$ cat src/rtl/door_pkg.sv
// door_pkg: shared door FSM states and LED door-panel pattern decode.
package door_pkg;

    typedef enum logic [1:0] {CLOSED, OPENING, OPEN_HOLD, CLOSING} door_state_t;

    localparam int unsigned PAT_MAX = 64;

    // Panel of led_w LEDs with the middle 2*pos bits cleared; bits at or above led_w are 0.
    function automatic logic [PAT_MAX-1:0] door_pattern(input int unsigned led_w, input int unsigned pos);
        logic [PAT_MAX-1:0] p;
        p = '0;
        for (int unsigned i = 0; i < PAT_MAX; i++)
            p[i] = (i < led_w) && !((i + pos >= led_w / 2) && (i < led_w / 2 + pos));
        return p;
    endfunction

endpackage

$ cat src/rtl/step_prescaler.sv
// step_prescaler: free-running 0..DIV-1 counter; tick is high while the count is DIV-1.
// Ports: clk system clock, rst async active-high reset, tick one-cycle step strobe.
module step_prescaler #(
    parameter int DIV = 100
) (
    input  logic clk,
    input  logic rst,
    output logic tick
);

    localparam int CW = DIV > 1 ? $clog2(DIV) : 1;

    logic [CW-1:0] cnt_q, cnt_d;

    assign tick  = cnt_q == CW'(DIV - 1);
    assign cnt_d = tick ? '0 : cnt_q + CW'(1);

    always_ff @(posedge clk or posedge rst) begin
        if (rst) cnt_q <= '0;
        else     cnt_q <= cnt_d;
    end

endmodule

$ cat src/rtl/door_ctrl_param.sv
// door_ctrl_param: elevator door controller with LED panel animation, timed hold and reversal.
// Ports: clk, rst (async active-high); open_req/close_req/obstruct level requests;
//        door_led panel pattern; door_closed high in CLOSED; door_opened high in OPEN_HOLD.
module door_ctrl_param
    import door_pkg::*;
#(
    parameter int LED_W      = 8,
    parameter int STEP_DIV   = 100,
    parameter int HOLD_STEPS = 30
) (
    input  logic             clk,
    input  logic             rst,
    input  logic             open_req,
    input  logic             close_req,
    input  logic             obstruct,
    output logic [LED_W-1:0] door_led,
    output logic             door_closed,
    output logic             door_opened
);

    localparam int HALF = LED_W / 2;
    localparam int PW   = $clog2(HALF + 1);
    localparam int HW   = $clog2(HOLD_STEPS + 1);

    door_state_t   state_q, state_d;
    logic [PW-1:0] pos_q, pos_d;
    logic [HW-1:0] hold_q, hold_d;
    logic          tick;

    step_prescaler #(.DIV(STEP_DIV)) u_presc (
        .clk  (clk),
        .rst  (rst),
        .tick (tick)
    );

    always_comb begin
        state_d = state_q;
        pos_d   = pos_q;
        hold_d  = hold_q;
        case (state_q)
            CLOSED:    state_d = open_req ? OPENING : CLOSED;
            OPENING:
                if (tick) begin
                    pos_d = pos_q + PW'(1);
                    if (pos_q == PW'(HALF - 1)) begin
                        state_d = OPEN_HOLD;
                        hold_d  = HW'(HOLD_STEPS);
                    end
                end
            OPEN_HOLD:
                if (open_req || obstruct) hold_d = HW'(HOLD_STEPS);
                else if (close_req) state_d = CLOSING;
                else if (tick) begin
                    hold_d = hold_q - HW'(1);
                    if (hold_q == HW'(1)) state_d = CLOSING;
                end
            default:
                // Reversal keeps pos even when a tick lands on the same cycle.
                if (open_req || obstruct) state_d = OPENING;
                else if (tick) begin
                    pos_d = pos_q - PW'(1);
                    if (pos_q == PW'(1)) state_d = CLOSED;
                end
        endcase
    end

    always_ff @(posedge clk or posedge rst) begin
        if (rst) begin
            state_q <= CLOSED;
            pos_q   <= '0;
            hold_q  <= '0;
        end else begin
            state_q <= state_d;
            pos_q   <= pos_d;
            hold_q  <= hold_d;
        end
    end

    assign door_led    = LED_W'(door_pattern(LED_W, 32'(pos_q)));
    assign door_closed = state_q == CLOSED;
    assign door_opened = state_q == OPEN_HOLD;

endmodule

$ cat config.mk
export PLATFORM = ihp-sg13g2
export DESIGN_NAME = door_ctrl_param
export DESIGN_NICKNAME = d
export VERILOG_FILES = /design/src/rtl/door_pkg.sv /design/src/rtl/step_prescaler.sv /design/src/rtl/door_ctrl_param.sv
export SDC_FILE = /design/constraint.sdc
export NUM_CORES = 1
export LEC_CHECK = 0
export ABC_AREA = 0
export ABC_CLOCK_PERIOD_IN_PS = 1300
export BUFFER_PORTS_ARGS = -buffer_cell sg13g2_buf_2
export CAP_MARGIN = 20
export CORE_MARGIN = 20
export CORE_UTILIZATION = 28
export DETAILED_ROUTE_END_ITERATION = 7
export MAX_ROUTING_LAYER = Metal4
export PLACE_DENSITY_LB_ADDON = 0.08
export SLEW_MARGIN = 20
export SYNTH_ARGS = -nofsm -noshare
export SYNTH_HDL_FRONTEND = slang
export SYNTH_HIERARCHICAL = 1
export SYNTH_SLANG_ARGS = --single-unit
$ cat constraint.sdc
create_clock -name clk -period 1.3 [get_ports clk]
set_input_delay 0.13 -clock clk [delete_from_list [all_inputs] [get_ports clk]]
set_output_delay 0.13 -clock clk [all_outputs]
set_load 0.01 [all_outputs]
==> results of run 1 <==
logic make-up (layout without fill, tap and decap cells):
family,count (synthesis),after routing
multiplexers,1,1
buffers and inverters,15,46
flip-flops,17,17
AO/OA/AOI/OAI,27,27
XOR/XNOR,6,6
AND/OR/NAND/NOR,61,61
worst min-delay path, cell delays in order:
cell	delay, ns
buf_2	0.07
o21ai_1	0.09
a221oi_1	0.07
synthesized netlist by cell type:
| cell type | n |
|---|---|
| nand3b_1 | 2 |
| nor2_1 | 8 |
| buf_8 | 1 |
| and2_1 | 2 |
| nor4_1 | 5 |
| inv_2 | 1 |
| or2_1 | 3 |
| mux2_1 | 1 |
| or3_1 | 1 |
| nor3_1 | 4 |
| nor2b_1 | 2 |
| a21o_1 | 3 |
| inv_1 | 7 |
| a221oi_1 | 1 |
| xor2_1 | 1 |
| a22oi_1 | 2 |
| buf_1 | 4 |
| buf_2 | 1 |
| nor4_2 | 2 |
| nand2b_1 | 5 |
| nand4_1 | 6 |
| dfrbpq_1 | 17 |
| nand2b_2 | 1 |
| a21oi_1 | 5 |
| and3_1 | 1 |
| xnor2_1 | 5 |
| buf_4 | 1 |
| nand2_1 | 8 |
| o21ai_1 | 16 |
| or4_1 | 3 |
| nand3_1 | 7 |
| nor2_2 | 1 |
final cells by class:
class,instances,area [um2]
Clock buffer,5,72.6
Clock inverter,3,16.3
Fill cell,444,4340
Sequential cell,17,833
Inverter,8,45.4
Timing Repair Buffer,30,249
Multi-Input combinational cell,95,994
metal layers:
metal / track usage / share of wire / vias to the layer above
Metal5: - / 0 / -
Metal3: 0.0605 / 0.47 / 20
Metal1: - / - / 524
Metal2: 0.0855 / 0.51 / 458
Metal4: 0 / 0.020 / 0
state kept, by name, summed over array words and instances, names as in the netlist:
signal         count
u_presc/cnt_q      7
hold_q             5
pos_q              3
state_q            2
power by group through the flow:
stage	clock (uW)	combinational (uW)	sequential, uW
6_report	287	47.1	714
5_1_grt	316	53.1	715
4_1_cts	298	47.1	713
3_5_place_dp	0	46.0	721
3_3_place_gp	0	46.5	722
2_1_floorplan	0	47.0	713
final timing paths:
path                       depth (start not counted)          to  slack (ns)
setup / recovery                                   9   hold_q[4]         0.1
setup reg to reg                                   9   hold_q[4]         0.1
min in group asynchronous                          2   hold_q[1]        0.28
max in group asynchronous                          3    pos_q[2]        0.80
hold / removal                                     3  state_q[0]        0.20
hold reg to reg                                    1   hold_q[4]        0.31
repair_timing:
action,4_1_cts,5_1_grt
gates resized for setup,0,6
hold endpoints to repair,0,0
setup buffers,0,4
setup endpoints to repair,0,7
through the flow:
step / utilization / cell area [um2]
after floorplan: - / 1930
after global routing: 0.337 / 2210
after global placement: 0.316 / 2070
final: 0.337 / 2210
after detailed placement: 0.316 / 2070
after CTS: 0.329 / 2160
==> impl_metrics.yaml, run 1 <==
detailed_routing:
  wl_metal2_um: 1940
  routed-wl-metal4_um: 78
  num_vias: 1002
  routed_wl_um: 3840
  wl_per_cell_um: 24.3
  drcViolationCount: 0
  postRouteAntennaNets: 0
  drtIter0Drc: 79
  viasPerCell: 6.34
  drtPass1Iterations: 4
  metal3_wirelength_um: 1820
power_and_ir_drop:
  share_comb_of_total_power: 0.045
  swShare: 0.175
  pwr_density_cell_mw_per_mm2: 474
  switching_power_uw: 184
  power.total_uw: 1050
  p_clk_frac: 0.274
  ir_drop_uv: 2920
  p_int_uw: 865
  p_leak_uw: 0.277
  p_seq_frac: 0.681
die:
  chipWidth_um: 123
  design.core.area_mm2: 0.00655
  start_util: 0.295
  rows: 21
  dieArea_mm2: 0.0151
  ios: 15
  die_h_um: 123
  n_tap_cell: 0
synthesis:
  syn_avg_cell_area_um2: 15.2
  syn_nets: 132
  synthMuxAreaShare: 0.00939
  post_synth_inst_count: 127
  synth_top_area_cell: "dfrbpq_1"
  yosys_warnings: 4
  synth_xor_area_frac: 0.0451
  synth_cell_types: 32
  syn_area_mm2: 0.00193
  synth-simple-area-share: 0.315
  synth_comb_area_leader: "simple AND/OR/NAND/NOR gates"
  synth-compound-area-share: 0.137
  synth-seq-cells: 17
  ys_seq_area_frac: 0.431
  synthTopCellsByArea: "dfrbpq_1, o21ai_1, xnor2_1"
  synth_top_area_frac: 0.431
placement:
  dp_cells: 146
  place_hpwl_um: 2880
  pre_cts_slack_ns: 0.0446
  port_buffers: 14
  routabilityCongestion: 0.650
setup_path:
  cp_slowest_stage_delay_ns: 0.19
  cp_slowest_cell: "dfrbpq_1"
  reg2reg_from: "u_presc/cnt_q[3]"
  path_max_fanout: 4
  crit_type: "reg2reg"
  crit_start: "u_presc/cnt_q[3]"
  cp.required_ns: 1.35
  worstPathArrival_ns: 1.25
  path_buf_inv: 2
  critPathCaptureType: "flop"
  startpoint_type: "flop"
  crit_chain: "nor2_2 > nand3_1 > nor2_2 > buf_1 > nand2_2 > nor4_2 > buf_2 > o21ai_1 > o21ai_1"
  critPathTopFamily: "simple AND/OR/NAND/NOR gates"
timing:
  rsz0062_at_grt: "no"
  worst_slack_ns: 0.0990
  setup_tns_ns: 0
  relSlewSlack: 0.914
  fmax_ghz: 0.833
  slew_viol_final: 0
  fanout_violations: 0
  tightest_slew_ns: 0.216
  setup_viol: 0
  hold_violations: 0
  fin_crit_sh: 0.924
  skew_ns: 0.00814
  whs_ns: 0.205
  finalCriticalPeriod_ns: 1.20
grt:
  grt_max_degree: 9
  antenna_found_initial: 0
  grtUsageTotal: 0.0498
  grt_pass1_vias: 1028
  grt_overflow: 0
  grt_pass1_wl_um: 6150
clock_network:
  h-tree-depth: 2
  numCtsBuffers: 5
  cts_sinks: 17
  postCtsHoldBufs: 0
  path_clk_slew_ns: 0.05
  cts_root_buf: "buf_4"
  cts_buffer_depth: 2
  cts_tree: "built"
  clock_latency_ns: 0.19
hold_path:
  min_from: "open_req"
  hp-class: "in2reg"
final_layout:
  syn_to_final_growth_pct: 14.4
  num_antenna_cells: 0
  drive_above_1_share: 0.196
  fin_nets: 162
  final_cells: 158
  final_cell_mix: "dfrbpq_1, buf_2, o21ai_1"
run:
  drv_cap: 0
status:
  status: "finished clean"
No activity file was read; power rests on OpenSTA's default activity.
==> run 2, diff against run 1 <==
--- a/config.mk
+++ b/config.mk
@@ -11,6 +11,7 @@
 export CAP_MARGIN = 20
 export CORE_MARGIN = 20
 export CORE_UTILIZATION = 28
+export CTS_BUF_LIST = sg13g2_buf_16
 export DETAILED_ROUTE_END_ITERATION = 7
 export MAX_ROUTING_LAYER = Metal4
 export PLACE_DENSITY_LB_ADDON = 0.08
==> impl_metrics.yaml, run 2 (synthesis results as in run 1) <==
setup_path:
  worstPathArrival_ns: 1.19
  cp.required_ns: 1.30
  crit_type: "reg2reg"
  reg2reg_setup_slack_ns: 0.11
  crit_chain: "nor2_1 > nand3_1 > nor2_2 > nand2_1 > nor4_2 > buf_2 > o21ai_1 > o21ai_1"
  rr_worst_depth: 8
  cp_slowest_stage_delay_ns: 0.17
  cp-endpoint: "hold_q[4]"
  critical_path_depth: 8
  crit_path_frequent_cell: "o21ai_1"
  path_max_fanout: 4
  startpoint_type: "flop"
  critPathTopFamily: "simple AND/OR/NAND/NOR gates"
  cp_slowest_cell: "dfrbpq_1"
  crit_start: "u_presc/cnt_q[3]"
  reg2reg_from: "u_presc/cnt_q[3]"
  critPathCaptureType: "flop"
  r2r-end: "hold_q[4]"
  path_buf_inv: 1
power_and_ir_drop:
  power.total_uw: 1530
  pwr_density_cell_mw_per_mm2: 654
  p_leak_uw: 0.273
  ir_drop_uv: 4650
placement:
  place_hpwl_um: 2880
  port_buffers: 14
  routabilityCongestion: 0.650
detailed_routing:
  routed_wl_um: 3760
  drtIter0Drc: 111
  viasPerCell: 6.47
  postRouteAntennaNets: 0
  drcViolationCount: 0
  drtPass1Iterations: 4
  wl_per_cell_um: 24.1
  num_vias: 1009
die:
  n_tap_cell: 0
  ios: 15
  dieArea_mm2: 0.0151
  chipWidth_um: 123
  die_h_um: 123
  rows: 21
  design.core.area_mm2: 0.00655
  start_util: 0.295
grt:
  use_metal4: 0
  grtUsageTotal: 0.0490
  top_usage_layer: "Metal2"
  grt_pass1_vias: 1027
  antenna_found_initial: 0
  grt_max_degree: 9
  grt_pass1_wl_um: 6130
  metal3_usage: 0.0611
  grtUsagemetal2: 0.0818
  grt_overflow: 0
final_layout:
  largest_reg_flops: 7
  fin_nets: 160
  reg_top3: "u_presc/cnt_q: 7 flops, hold_q: 5 flops, pos_q: 3 flops"
  layout_commonest_cell: "dfrbpq_1"
  syn_to_final_growth_pct: 20.8
  drive_above_1_share: 0.167
  final_cell_mix: "dfrbpq_1, o21ai_1, buf_2"
  num_antenna_cells: 0
  top_register: "u_presc/cnt_q"
clock_network:
  h-tree-depth: 2
  cts_sinks: 17
  cts_buffer_depth: 2
  cts_root_buf: "buf_16"
  clock_latency_ns: 0.13
  numCtsBuffers: 5
  postCtsHoldBufs: 0
  cts_tree: "built"
  path_clk_slew_ns: 0.02
timing:
  fin_crit_sh: 0.919
  setup_viol: 0
  hold_violations: 0
  fmax_ghz: 0.837
  setup_tns_ns: 0
  relSlewSlack: 0.916
  tightest_slew_ns: 0.210
  fanout_violations: 0
  whs_ns: 0.262
  slew_viol_final: 0
  skew_ns: 0.00275
  finalCriticalPeriod_ns: 1.19
hold_path:
  hp-class: "in2reg"
run:
  drv_cap: 0
status:
  status: "finished clean"
[run 2: cell count changes in the layout (fill, tap and decap cells not counted), sizes merged]
cell / previous run / this run
buf: 35 / 33
[run 2: worst reg2reg max path, stage by stage, from the launching register on]
cell      delay [ns]
dfrbpq_1        0.17
nor2_1          0.08
nand3_1         0.12
nor2_2          0.11
nand2_1         0.14
nor4_2          0.15
buf_2           0.13
o21ai_1         0.07
o21ai_1         0.09
[run 2: area by class of cell]
class                           count  area (um2)
Clock buffer                        5         227
Sequential cell                    17         833
Fill cell                         437        4220
Clock inverter                      3        16.3
Multi-Input combinational cell     95         982
Inverter                            8        45.4
Timing Repair Buffer               28         230
[run 2: worst min-delay path by stage]
stage,cells after the start,endpoint,slack (ns),from
after floorplan,1,hold_q[4],0.27,hold_q[4]
after global placement,2,u_presc/cnt_q[2],0.29,u_presc/cnt_q[2]
after detailed placement,1,hold_q[4],0.30,hold_q[4]
after CTS,3,state_q[0],0.25,open_req
after global routing,3,state_q[0],0.28,open_req
final,3,state_q[0],0.26,open_req
[run 2: routing by layer]
layer	routed length, um	vias up
Metal5	0	-
Metal1	-	523
Metal3	1780	22
Metal2	1900	464
Metal4	70	0
[run 2: metrics by stage]
stage | std cells | setup slack [ns] | instance area (um2) | util
5_1_grt | 156 | -0.0132 | 2330 | 0.356
6_report | 156 | 0.105 | 2330 | 0.356
2_1_floorplan | 127 | 0.127 | 1930 | -
3_5_place_dp | 146 | 0.0446 | 2070 | 0.316
3_3_place_gp | 146 | 0.0190 | 2070 | 0.316
4_1_cts | 154 | 0.0245 | 2310 | 0.353
[run 2: power by group]
| group | internal, uW | switching, uW |
|---|---|---|
| Combinational | 16.8 | 29.7 |
| Clock | 566 | 197 |
| Sequential | 703 | 14.6 |
| Total | 1290 | 241 |
[run 2: repair_timing]
item | 4_1_cts | 5_1_grt
setup buffers | 0 | 2
hold endpoints to repair | 0 | 0
setup endpoints to repair | 0 | 7
gates resized for setup | 0 | 1
